==> src/rtl/count_toggle_multi.sv <==
// Multi-channel count-and-toggle generator: each channel counts enabled cycles up to
// a programmable limit, then toggles or pulses its output. Define COUNT_TOGGLE_SYNC_EN for i_Sync.

module count_toggle_ch #(
    parameter int CNT_WIDTH     = 24,
    parameter int DEFAULT_LIMIT = 10
) (
    input  logic                 i_Clk,
    input  logic                 i_Rst_L,
    input  logic                 i_Enable,
    input  logic                 i_Mode,
    input  logic                 i_Sync,
    input  logic                 i_Lim_Wr,
    input  logic [CNT_WIDTH-1:0] i_Lim_Val,
    output logic                 o_Toggle,
    output logic                 o_Wrap
);

    logic [CNT_WIDTH-1:0] cnt;
    logic [CNT_WIDTH-1:0] limit;
    logic                 idle;
    logic                 terminal;

    // >= rather than == so a limit shrunk below the running count ends the period at once
    assign idle     = (limit == '0);
    assign terminal = (cnt >= limit - CNT_WIDTH'(1));

    always_ff @(posedge i_Clk or negedge i_Rst_L) begin
        if (!i_Rst_L)
            limit <= CNT_WIDTH'(DEFAULT_LIMIT);
        else if (i_Lim_Wr)
            limit <= i_Lim_Val;
    end

    always_ff @(posedge i_Clk or negedge i_Rst_L) begin
        if (!i_Rst_L) begin
            cnt      <= '0;
            o_Toggle <= 1'b0;
            o_Wrap   <= 1'b0;
        end else if (!i_Enable || idle) begin
            cnt      <= '0;
            o_Toggle <= 1'b0;
            o_Wrap   <= 1'b0;
        end else if (i_Sync) begin
            cnt    <= '0;
            o_Wrap <= 1'b0;
            if (i_Mode)
                o_Toggle <= 1'b0;
        end else if (terminal) begin
            cnt      <= '0;
            o_Wrap   <= 1'b1;
            o_Toggle <= i_Mode ? 1'b1 : ~o_Toggle;
        end else begin
            cnt    <= cnt + CNT_WIDTH'(1);
            o_Wrap <= 1'b0;
            if (i_Mode)
                o_Toggle <= 1'b0;
        end
    end

endmodule

module count_toggle_multi #(
    parameter int NUM_CH        = 4,
    parameter int CNT_WIDTH     = 24,
    parameter int DEFAULT_LIMIT = 10,
    localparam int CH_W         = (NUM_CH > 1) ? $clog2(NUM_CH) : 1
) (
    input  logic                 i_Clk,
    input  logic                 i_Rst_L,
    input  logic [NUM_CH-1:0]    i_Enable,
    input  logic [NUM_CH-1:0]    i_Mode,
    input  logic                 i_Cfg_Wr,
    input  logic [CH_W-1:0]      i_Cfg_Ch,
    input  logic [CNT_WIDTH-1:0] i_Cfg_Limit,
`ifdef COUNT_TOGGLE_SYNC_EN
    input  logic                 i_Sync,
`endif
    output logic [NUM_CH-1:0]    o_Toggle,
    output logic [NUM_CH-1:0]    o_Wrap
);

    typedef struct packed {
        logic                 wr;
        logic [CH_W-1:0]      ch;
        logic [CNT_WIDTH-1:0] limit;
    } cfg_req_t;

    cfg_req_t          cfg;
    logic [NUM_CH-1:0] lim_wr;
    logic              sync;

    assign cfg = '{wr: i_Cfg_Wr, ch: i_Cfg_Ch, limit: i_Cfg_Limit};

`ifdef COUNT_TOGGLE_SYNC_EN
    assign sync = i_Sync;
`else
    assign sync = 1'b0;
`endif

    // Out-of-range channel numbers match no decode slot, so those writes fall on the floor
    for (genvar c = 0; c < NUM_CH; c++) begin : g_ch
        assign lim_wr[c] = cfg.wr && (cfg.ch == CH_W'(c));

        count_toggle_ch #(
            .CNT_WIDTH     (CNT_WIDTH),
            .DEFAULT_LIMIT (DEFAULT_LIMIT)
        ) u_ch (
            .i_Clk     (i_Clk),
            .i_Rst_L   (i_Rst_L),
            .i_Enable  (i_Enable[c]),
            .i_Mode    (i_Mode[c]),
            .i_Sync    (sync),
            .i_Lim_Wr  (lim_wr[c]),
            .i_Lim_Val (cfg.limit),
            .o_Toggle  (o_Toggle[c]),
            .o_Wrap    (o_Wrap[c])
        );
    end

endmodule

==> config.mk <==
export PLATFORM = asap7
export DESIGN_NAME = count_toggle_multi
export DESIGN_NICKNAME = d
export VERILOG_FILES = /design/src/rtl/count_toggle_multi.sv
export SDC_FILE = /design/constraint.sdc
export NUM_CORES = 1
export LEC_CHECK = 0
export ABC_CLOCK_PERIOD_IN_PS = 620
export BUFFER_PORTS_ARGS = -buffer_cell BUFx2_ASAP7_75t_R
export CAP_MARGIN = 20
export CORE_MARGIN = 3
export CORE_UTILIZATION = 25
export CORNER = TC
export CTS_CLUSTER_DIAMETER = 8
export CTS_CLUSTER_SIZE = 16
export DETAILED_ROUTE_END_ITERATION = 8
export MAX_ROUTING_LAYER = M5
export SYNTH_ARGS = -nofsm -noshare
export SYNTH_HDL_FRONTEND = slang
export SYNTH_SLANG_ARGS = --single-unit
==> constraint.sdc <==
# times in ps, capacitances in fF
create_clock -name i_Clk -period 620 [get_ports i_Clk]
set_input_delay 93 -clock i_Clk [delete_from_list [all_inputs] [get_ports i_Clk]]
set_output_delay 93 -clock i_Clk [all_outputs]
set_load 5 [all_outputs]
Yosys cells after proc, flatten, opt, wreduce, memory -nomap -nowiden
Index checks and enable logic that the tools add are counted.
{ "totals": {"output_inout_bits": 8, "reg_bits": 200, "in_bits": 37, "elab_cells": 88} }
{ "classes": {"n_reduce_logical": 21, "n_lt_le_gt_ge": 4, "n_eq_ne": 3, "n_bitwise": 4, "muxes": 32, "add_sub_neg": 8} }
{ "op_table": {"columns": ["op", "count"], "rows": [
  ["24-bit two-way mux", 8],
  ["24-bit by 1-bit adder with 24-bit output, second input constant", 4],
  ["24-bit >= comparator", 4],
  ["24-bit zero test", 4],
  ["24-bit by 1-bit subtractor with 24-bit output, second input constant", 4],
  ["1-bit two-way mux", 24],
  ["3-bit nonzero test", 4],
  ["2-bit == test, second input constant", 2],
  ["1-bit logical AND", 4],
  ["1-bit zero test", 4],
  ["1-bit logical OR", 4],
  ["1-bit inverter", 4],
  ["2-bit by 1-bit == test with 1-bit output, second input constant", 1],
  ["2-bit zero test", 1]
]} }

Longest topological paths before layout
Gate-level depths: netlist (run 1).
{ "logic_depth": {"word_depth": 4, "depth_mapped": 15, "depth_no_buf": 10} }

Hierarchy
A second synthesis (run 1) with hierarchy kept.
{ "hier_totals": {"hier_cells": 1547, "area_unflattened_um2": 209.631} }
{ "by_module_without_submodules": {"columns": ["module", "instances", "area_per_inst_um2", "cells_per_inst", "seq_area_each_um2"], "rows": [
  ["count_toggle_ch", 4, 52.269, 385, 18.954],
  ["count_toggle_multi", 1, 0.554, 7, 0.000]
]} }

Worst setup path before layout (run 1)
OpenSTA, ideal clock, no wires.
{ "synth_timing": {"path_type": "register to register", "from": "register g_ch[3].u_ch.cnt[0]", "to": "register g_ch[3].u_ch.cnt[22]", "stages_incl_launch_ff": 11, "n_path_buf": 0, "arrival_ps": 493.7, "setup_time_ps": 18.7, "setup_slack_ps": 107.6, "synth_period_minus_slack_ps": 512.4, "required_ps": 601.3, "cell_sequence": "DFFASRHQNx1 > OR5x1 > OR3x1 > OR3x1 > OR5x1 > OR4x1 > OR3x1 > OR3x1 > OR3x1 > XNOR2x1 > AND2x2"} }
{ "synth_between": {"elab_chain_cells": 3, "word_cells_on_any_way": 4, "classes_between": "add/sub (1); order compare (1); mux (2)"} }
{ "synth_lines": {"columns": ["element", "line", "rtl"], "rows": [
  ["start: declaration", "19", "logic [CNT_WIDTH-1:0] cnt;"],
  ["start signal: assignment", "54", "cnt <= cnt + CNT_WIDTH'(1);"],
  ["24-bit by 1-bit adder with 24-bit output / 24-bit >= comparator (equally long branches)", "54, 26", null],
  ["24-bit two-way mux *", "49", "end else if (terminal) begin"],
  ["24-bit two-way mux *", "40", "end else if (!i_Enable || idle) begin"]
]} }
Mark *: on every way between the ends. The rest lies on a longest branch, timed or not.
A chain may end at the register's enable or synchronous reset.

Final worst setup path (run 1)
{ "layout_timing": {"from": "register g_ch[2].u_ch.limit[1]", "to": "register g_ch[2].u_ch.cnt[21]"} }
{ "layout_between": {"elab_chain_cells": 4, "word_cells_on_any_way": 6, "classes_between": "add/sub (1); order compare (1); mux (2); reduce/logical (2)"} }
{ "layout_lines": {"columns": ["element", "line", "rtl"], "rows": [
  ["start: declaration", "20", "logic [CNT_WIDTH-1:0] limit;"],
  ["start signal: assignment", "30", "limit <= CNT_WIDTH'(DEFAULT_LIMIT);"],
  ["start signal: assignment", "32", "limit <= i_Lim_Val;"],
  ["24-bit by 1-bit subtractor with 24-bit output", "26", "assign terminal = (cnt >= limit - CNT_WIDTH'(1));"],
  ["24-bit >= comparator", "26", null],
  ["24-bit two-way mux", "49", null],
  ["24-bit two-way mux *", "40", null],
  ["end signal: assignment", "54", null],
  ["end: declaration", "19", null]
]} }
Marks and branches as above.

==> flow_summary.yaml, run 1 <==
global_route:
  grt_pass1_vias: 13300
  grt_overflow_total: 0
  grt_max_degree: 66
  grt_pass1_wl_um: 6680
  grt_usage: 0.0548
sta:
  hold_violations: 0
  max_clock_freq_mhz: 1710
  clock_skew_ps: 7.83
  slew_headroom: 0.197
  timing.hold.ws_ps: 13.7
  final.period_utilization: 0.942
  rsz0062_at_grt: "no"
  timing.setup.tns_ps: 0
  worst_pin_slew_ps: 257
  min_period_ps: 584
  setup_viol: 0
  slew_violations: 0
drt:
  wl_per_cell_um: 2.13
  avgViaCountPerCell: 7.22
  ant_nets: 0
  drc: 0
  finalWirelength_um: 4170
  drtPass1Iterations: 5
  drtIter0Drc: 432
  vias: 14100
cts:
  cts_tree: "done"
  path_clk_slew_ps: 16
  insertion_delay_ps: 84
  numClockSinks: 200
  post_cts_resized: 0
  root_buffer: "BUFx8"
  htree_levels: 4
  cts_buffer_depth: 2
  holdBufCountCts: 0
  cts_inserted_buffers: 17
  post-cts-setup-buffer-count: 0
finish:
  final_core_util: 0.281
  n_antenna_cell: 0
  fin_nets: 1721
  finalInstanceArea_sq_um: 224
  layout-drive-gt1-share: 0.235
  area_growth_pct: 10.9
die:
  core-area_sq_um: 798
  initial_core_util: 0.254
  fp-row-count: 104
  dieWidth_um: 34.4
  die-area_sq_um: 1190
  ios: 45
  die_height_um: 34.4
placed_design:
  port_buffers: 44
  placed_area_sq_um: 217
  finalWeightedCongestion: 0.586
  dpl.hpwl_um: 3130
yosys:
  netlist_area_sq_um: 202
  ys_top_cells_by_area: "DFFASRHQNx1 (37%), AO21x1 (6.7%), AND3x1 (6.2%)"
  synth-async-reset-ratio: 1.00
  synth_warnings: 1
  synth.distinct_cells: 41
  synthCells: 1493
  ys.flop_type: "DFFASRHQNx1"
  synth_top_cell_by_area: "DFFASRHQNx1"
  ys_ff_latch: 200
  ys_seq_area_frac: 0.375
  synth_top_area_frac: 0.375
  synth_area_per_cell_sq_um: 0.135
setup_path:
  critPathCapture: "g_ch[2].u_ch.cnt[21]$_DFF_PN0_"
  cp-end-kind: "register"
  cp-start-kind: "register"
  r2r-end: "g_ch[2].u_ch.cnt[21]$_DFF_PN0_"
  r2r_slack_ps: 36
  timing.rr.start: "g_ch[2].u_ch.limit[1]$_DFFE_PN1P_"
  cp-startpoint: "g_ch[2].u_ch.limit[1]$_DFFE_PN1P_"
  cp_max_fo: 14
  cp.arrival_ps: 657
  r2r_cells: 11
  worstPathRequired_ps: 693
  critPathKind: "reg -> reg"
power:
  peakVddDrop_uv: 2550
  p_leak_nw: 156
  p_per_area_nw_per_um2: 4550
  power_mw: 1.02
run_status:
  status: "completed"
hold_path:
  hold_class: "in -> async"
flow_run:
  drv_cap: 0
-- per-stage QoR --
step                      std cells  worst slack [ps]
after floorplan                1692               108
after global placement         1926              51.1
after detailed placement       1926              46.8
after CTS                      1958              38.6
after global routing           1958              18.1
final                          1958              35.9
-- power by group --
group | internal (mW) | total [mW] | leakage (nW) | switching (mW)
Sequential | 0.303 | 0.368 | 31.3 | 0.0641
Clock | 0.208 | 0.380 | 10.7 | 0.172
Combinational | 0.144 | 0.274 | 114 | 0.130
Total | 0.656 | 1.02 | 156 | 0.366
-- worst max-delay path, cell delays in order, from the launching register on --
cell and delay [ps]:
DFFASRHQNx1 79, AND5x1 81, AND4x1 80, AND3x1 39, XNOR2x2 39, XNOR2x2 26
OR4x1 40, OR4x1 35, AO21x1 30, AND3x1 50, BUFx3 45, AND2x2 25
-- cell usage after synthesis, types with 10 or more instances --
cell,number
OA22x2,12
XNOR2x2,71
AO32x1,11
AO221x1,11
AND2x2,49
NAND2x1,92
AOI21x1,25
AO21x1,154
OA211x2,29
NOR2x1,123
OA21x2,52
AOI211x1,10
BUFx2,84
INVx1,107
OR4x1,12
XOR2x2,31
OAI21x1,37
DFFASRHQNx1,200
OR3x1,61
AND4x1,43
OR2x2,43
AND3x1,143
AND5x1,23
-- cells by family (layout without fill, tap and decap cells) --
logic type,count (synthesis),in the layout,share of synthesized area
buffers and inverters,195,200,0.0551
AO/OA/AOI/OAI,376,376,0.206
AND/OR/NAND/NOR,609,609,0.276
other,1,200,0.000216
flip-flops,200,200,0.375
adder cells (fa/ha/maj),8,8,0.00519
XOR/XNOR,104,104,0.0826
-- how the worst min path moves through the flow --
stage	depth (start not counted)	slack, ps	endpoint
2_1_floorplan	0	66	g_ch[0].u_ch.limit[1]$_DFFE_PN1P_
3_3_place_gp	2	69	g_ch[2].u_ch.o_Toggle$_DFFE_PN0P_
3_5_place_dp	2	71	g_ch[2].u_ch.o_Toggle$_DFFE_PN0P_
4_1_cts	1	18	g_ch[2].u_ch.limit[0]$_DFFE_PN0P_
5_1_grt	1	13	g_ch[2].u_ch.limit[0]$_DFFE_PN0P_
6_report	1	14	g_ch[2].u_ch.limit[0]$_DFFE_PN0P_
-- flip-flops by register name (all words and copies together), names as in the netlist --
register / flops
g_ch.u_ch.cnt: 96
g_ch.u_ch.limit: 96
g_ch.u_ch.o_Toggle: 4
g_ch.u_ch.o_Wrap: 4
-- metal layers --
| layer | vias up | wire length [um] | track usage |
|---|---|---|---|
| M7 | - | 0 | - |
| M6 | 0 | 0 | - |
| M5 | 0 | 59 | 0.00632 |
| M4 | 39 | 409 | 0.0165 |
| M3 | 544 | 2010 | 0.0828 |
| M2 | 8135 | 1690 | 0.0990 |
| M1 | 5422 | - | - |
-- layout make-up --
type | instances | area [sq um]
well taps | 261 | 7.61
repair buffers | 61 | 4.80
flip-flops and latches | 200 | 75.8
tie cells | 200 | 8.75
multi-input cells | 1097 | 115
clock inverters | 13 | 1.76
clock buffers | 19 | 5.72
fillers | 3523 | 573
inverters | 107 | 4.68
-- cells in the final DEF, fill, tap and decap left out, drive strengths merged, types with 52 or more instances in the layout --
cell       count
DFFASRHQN    200
TIEHI        200
AO21         154
AND3         143
NOR2         123
INV          118
NAND2         92
BUF           80
XNOR2         73
OR3           61
OA21          52
No activity file was read; power rests on OpenSTA's default activity.
==> run 2: changes to the inputs <==
- REMOVE_ABC_BUFFERS: default -> 1
==> run 2 against run 1 <==
  * Sequential share of layout area barely moved
  * Via count rose by 1.4%
  * Worst setup slack improved by 30 ps
  * Clock skew rose by 1.7 ps
  * Hold slack got worse by 2.4 ps
  * Register-to-register slack improved by 30 ps
  * Non-clock buffer count rose by 2
  * First-iteration DRC count fell by 12%
  * Cell area barely moved
  * Critical path type unchanged
  * Core utilization barely moved
  * Maximum frequency rose by 5.3%
  * Largest cell class unchanged
  * Clock-buffer cell count did not move
==> flow_summary.yaml, run 2 (synthesis results as in run 1) <==
setup_path:
  cp-start-kind: "register"
  critPathKind: "reg -> reg"
  worst_path_most_repeated_cell: "AND5x1"
  r2r_slack_ps: 65
  slowest_stage: "AND5x1"
  cp_max_fo: 19
  worstPathRequired_ps: 683
  max_stage_delay_ps: 89
  cp_top_family: "simple AND/OR/NAND/NOR gates"
  cp-end-kind: "register"
  cp.arrival_ps: 618
  worstPathCellList: "AND5x1 > AND5x1 > XNOR2x2 > OA22x2 > OA211x2 > AND4x1 > AOI221x1 > OA21x2 > AND2x2 > AND3x1"
  crit_buf_inv: 0
power:
  p_int_mw: 0.656
  power_mw: 1.02
  p_switching_mw: 0.365
  p_per_area_nw_per_um2: 4550
  pwr-share-seq: 0.362
  p_comb_frac: 0.269
  p_leak_nw: 156
  peakVddDrop_uv: 2220
  clkPwrFrac: 0.369
  switching_share: 0.358
cts:
  cts_tree: "done"
  path_clk_slew_ps: 16
  post_cts_resized: 0
  holdBufCountCts: 0
  cts_inserted_buffers: 17
  htree_levels: 4
  insertion_delay_ps: 86
  root_buffer: "BUFx8"
  numClockSinks: 200
  cts_buffer_depth: 2
  post-cts-setup-buffer-count: 0
finish:
  register_area_sq_um: 75.8
  mostFrequentLayoutCells: "DFFASRHQNx1 (200), TIEHIx1 (200), AO21x1 (154)"
  layout-drive-gt1-share: 0.235
  top_regs: "g_ch.u_ch.cnt (96), g_ch.u_ch.limit (96)"
  area_growth_pct: 11.0
  finalInstanceArea_sq_um: 225
  fin_nets: 1723
  multi_input_area_sq_um: 115
  nFillCells: 3530
  n_antenna_cell: 0
global_route:
  grt_overflow_total: 0
  grt_pass1_vias: 12900
  grt_max_degree: 81
  grt_usage: 0.0561
  grt_pass1_wl_um: 6700
placed_design:
  dpl.hpwl_um: 3200
  placed_area_sq_um: 217
  finalWeightedCongestion: 0.621
  port_buffers: 44
drt:
  m3_length_um: 2040
  finalWirelength_um: 4260
  wl_m4_um: 365
  vias: 14300
  drtPass1Iterations: 4
  ant_nets: 0
  wl_m2_um: 1750
  avgViaCountPerCell: 7.31
  drc: 0
  drtIter0Drc: 381
  wl_per_cell_um: 2.17
die:
  core-area_sq_um: 798
  die_height_um: 34.4
  die-area_sq_um: 1190
  initial_core_util: 0.254
  dieWidth_um: 34.4
  ios: 45
  fp-row-count: 104
sta:
  min_period_ps: 555
  worst_pin_slew_ps: 283
  final.period_utilization: 0.894
  timing.hold.ws_ps: 11.4
  slew_headroom: 0.116
  clock_skew_ps: 9.55
  slew_violations: 0
  hold_violations: 0
  max_clock_freq_mhz: 1800
  rsz0062_at_grt: "no"
  setup_viol: 0
  timing.setup.tns_ps: 0
flow_run:
  drv_cap: 0
run_status:
  status: "completed"
hold_path:
  hold_class: "in -> async"
[run 2: changes by cell type in the layout (fill, tap and decap cells not counted)]
cell          change
INVx5             +2
BUFx8             +1
CKINVDCx5p33      +1
CKINVDCx6p67      -1
INVx4             -2
BUFx3             +1
BUFx10            -1
BUFx6f            +1
[run 2: cell type report]
type | instances | area share
clock buffers | 19 | 0.0253
flip-flops and latches | 200 | 0.338
inverters | 107 | 0.0208
well taps | 261 | 0.0339
multi-input cells | 1097 | 0.513
tie cells | 200 | 0.0390
repair buffers | 63 | 0.0224
clock inverters | 13 | 0.00786
[run 2: final timing paths]
| kind | startpoint | end | cells past startpoint |
|---|---|---|---|
| min in group i_Clk | i_Mode[0] | g_ch[0].u_ch.o_Toggle$_DFFE_PN0P_ | 3 |
| worst max register to register | g_ch[3].u_ch.limit[1]$_DFFE_PN1P_ | g_ch[3].u_ch.cnt[19]$_DFF_PN0_ | 10 |
| worst min-delay path | i_Rst_L | g_ch[2].u_ch.cnt[23]$_DFF_PN0_ | 1 |
| max in group asynchronous | i_Rst_L | g_ch[0].u_ch.limit[3]$_DFFE_PN1P_ | 2 |
| worst min register to register | g_ch[2].u_ch.o_Toggle$_DFFE_PN0P_ | g_ch[2].u_ch.o_Toggle$_DFFE_PN0P_ | 2 |
| worst max-delay path | g_ch[3].u_ch.limit[1]$_DFFE_PN1P_ | g_ch[3].u_ch.cnt[19]$_DFF_PN0_ | 10 |
[run 2: routing by layer]
layer / global-route usage / share of wire / vias up
M7: - / 0 / -
M5: 0.0124 / 0.024 / 0
M6: - / 0 / 0
M1: - / - / 5426
M3: 0.0832 / 0.48 / 600
M4: 0.0135 / 0.086 / 57
M2: 0.101 / 0.41 / 8248
[run 2: worst register-to-register path: cells and delay by family (launching register included)]
family	cells	stage delay, ps
compound gates	4	120
xor+xnor	1	49
flops	1	82
simple gates	5	285
[run 2: per-stage QoR]
| step | worst slack [ps] | util | std cells |
|---|---|---|---|
| global route | 48.0 | 0.282 | 1960 |
| CTS | 66.4 | 0.282 | 1960 |
| finish | 65.5 | 0.282 | 1960 |
| global placement | 78.6 | 0.272 | 1928 |
| floorplan | 49.5 | - | 1604 |
| detailed placement | 66.4 | 0.272 | 1928 |
[run 2: power groups by stage]
stage,clock (mW),sequential [mW],combinational [mW]
after floorplan,0,0.367,0.231
after global placement,0,0.374,0.270
after detailed placement,0,0.375,0.274
after CTS,0.382,0.369,0.275
after global routing,0.394,0.373,0.289
final,0.377,0.369,0.275
==> run 3: changes to the inputs <==
- CORE_ASPECT_RATIO: default -> 1.2
- GPL_ROUTABILITY_DRIVEN: default -> 0
==> run 3 against run 2 <==
  * Combinational power barely moved
  * Die area rose by 0.12%
  * Via count fell by 1.2%
  * Wire length fell by 0.47%
  * Flip-flop and latch count did not move
  * Worst setup slack got worse by 4.7 ps
  * Maximum frequency fell by 0.84%
==> flow_summary.yaml, run 3 (synthesis results as in run 1) <==
drt:
  drtIter0Drc: 390
  wl_per_cell_um: 2.14
  drc: 0
  finalWirelength_um: 4240
  avgViaCountPerCell: 7.13
  ant_nets: 0
  vias: 14200
  drtPass1Iterations: 4
die:
  fp-row-count: 114
  die-area_sq_um: 1190
  die_height_um: 37.2
  ios: 45
  core-area_sq_um: 798
  initial_core_util: 0.254
  dieWidth_um: 32.0
finish:
  finalInstanceArea_sq_um: 225
  mostFrequentLayoutCells: "DFFASRHQNx1 (200), TIEHIx1 (200), AO21x1 (154)"
  nFillCells: 3520
  layout-drive-gt1-share: 0.235
  final_core_util: 0.282
  top_regs: "g_ch.u_ch.cnt (96), g_ch.u_ch.limit (96)"
  area_growth_pct: 11.4
  n_antenna_cell: 0
  fin_nets: 1723
cts:
  cts_buffer_depth: 2
  post-cts-setup-buffer-count: 0
  post_cts_resized: 0
  htree_levels: 4
  cts_inserted_buffers: 17
  holdBufCountCts: 0
  insertion_delay_ps: 83
  path_clk_slew_ps: 17
  numClockSinks: 200
  cts_tree: "done"
  root_buffer: "BUFx8"
power:
  power_mw: 1.03
  p_per_area_nw_per_um2: 4550
  p_leak_nw: 156
  peakVddDrop_uv: 2030
setup_path:
  critPathKind: "reg -> reg"
  cp.arrival_ps: 634
  cp_max_fo: 13
  worstPathRequired_ps: 695
  cp-end-kind: "register"
  cp-start-kind: "register"
sta:
  hold_violations: 0
  max_clock_freq_mhz: 1790
  clock_skew_ps: 7.37
  setup_viol: 0
  final.period_utilization: 0.902
  slew_headroom: 0.205
  rsz0062_at_grt: "no"
  slew_violations: 0
  min_period_ps: 559
  worst_pin_slew_ps: 255
  timing.setup.tns_ps: 0
placed_design:
  placed_area_sq_um: 218
  port_buffers: 44
  dpl.hpwl_um: 3200
global_route:
  grt_max_degree: 96
  grt_overflow_total: 0
  grt_pass1_vias: 13000
  grt_pass1_wl_um: 6580
  grt_usage: 0.0542
hold_path:
  hold_class: "in -> reg"
flow_run:
  drv_cap: 0
run_status:
  status: "completed"
==> run 3: area by class of cell <==
type / instances / area (sq um) / area share
multi-input combinational: 1097 / 115 / 0.511
sequential: 200 / 75.8 / 0.336
tie: 200 / 8.75 / 0.0388
tap: 286 / 8.34 / 0.0370
clock buffer: 22 / 6.11 / 0.0271
timing repair buffer: 63 / 4.97 / 0.0221
inverter: 107 / 4.68 / 0.0208
clock inverter: 10 / 1.44 / 0.00640
==> run 3: final timing paths <==
kind / slack, ps / from / to / cells past startpoint
max: 61 / g_ch[2].u_ch.limit[4]$_DFFE_PN0P_ / g_ch[2].u_ch.cnt[1]$_DFF_PN0_ / 12
min: 36 / i_Mode[1] / g_ch[1].u_ch.o_Toggle$_DFFE_PN0P_ / 3
max reg2reg: 61 / g_ch[2].u_ch.limit[4]$_DFFE_PN0P_ / g_ch[2].u_ch.cnt[1]$_DFF_PN0_ / 12
min reg2reg: 70 / g_ch[2].u_ch.o_Toggle$_DFFE_PN0P_ / g_ch[2].u_ch.o_Toggle$_DFFE_PN0P_ / 2
max in group asynchronous: 369 / i_Rst_L / g_ch[0].u_ch.limit[3]$_DFFE_PN1P_ / 2
min in group asynchronous: 39 / i_Rst_L / g_ch[0].u_ch.cnt[23]$_DFF_PN0_ / 1
==> run 3: routing by layer <==
layer,share of wire,wire [um],GRT usage,up-vias
M7,0,0,-,-
M6,0,0,-,0
M4,0.050,211,0.00749,81
M5,0.036,151,0.0140,0
M3,0.54,2300,0.0938,502
M2,0.37,1570,0.0852,8148
M1,-,-,-,5425
==> run 3: metrics by stage <==
| step | hold WS [ps] | std cells | setup slack (ps) |
|---|---|---|---|
| after global placement | 70.4 | 1953 | 69.7 |
| after global routing | 31.8 | 1985 | 45.1 |
| after CTS | 30.2 | 1985 | 59.3 |
| after detailed placement | 71.2 | 1953 | 64.1 |
| after floorplan | 66.3 | 1604 | 49.5 |
| final | 36.3 | 1985 | 60.8 |
==> run 3: critical path, stage by stage (launching register included) <==
cell and delay (ps):
DFFASRHQNx1 77, AND5x1 66, BUFx3 34, AND3x1 40
AND4x1 41, XNOR2x2 43, XNOR2x2 27, OR4x1 39
OR4x1 35, AO21x1 29, AND3x1 46, BUFx3 42
AND2x2 26
==> run 3: power by group <==
| part | internal, mW | switching, mW | leakage [nW] | total (mW) |
|---|---|---|---|---|
| Combinational | 0.145 | 0.130 | 114 | 0.274 |
| Sequential | 0.304 | 0.0651 | 31.3 | 0.369 |
| Clock | 0.216 | 0.166 | 10.8 | 0.382 |
| Total | 0.665 | 0.360 | 156 | 1.03 |
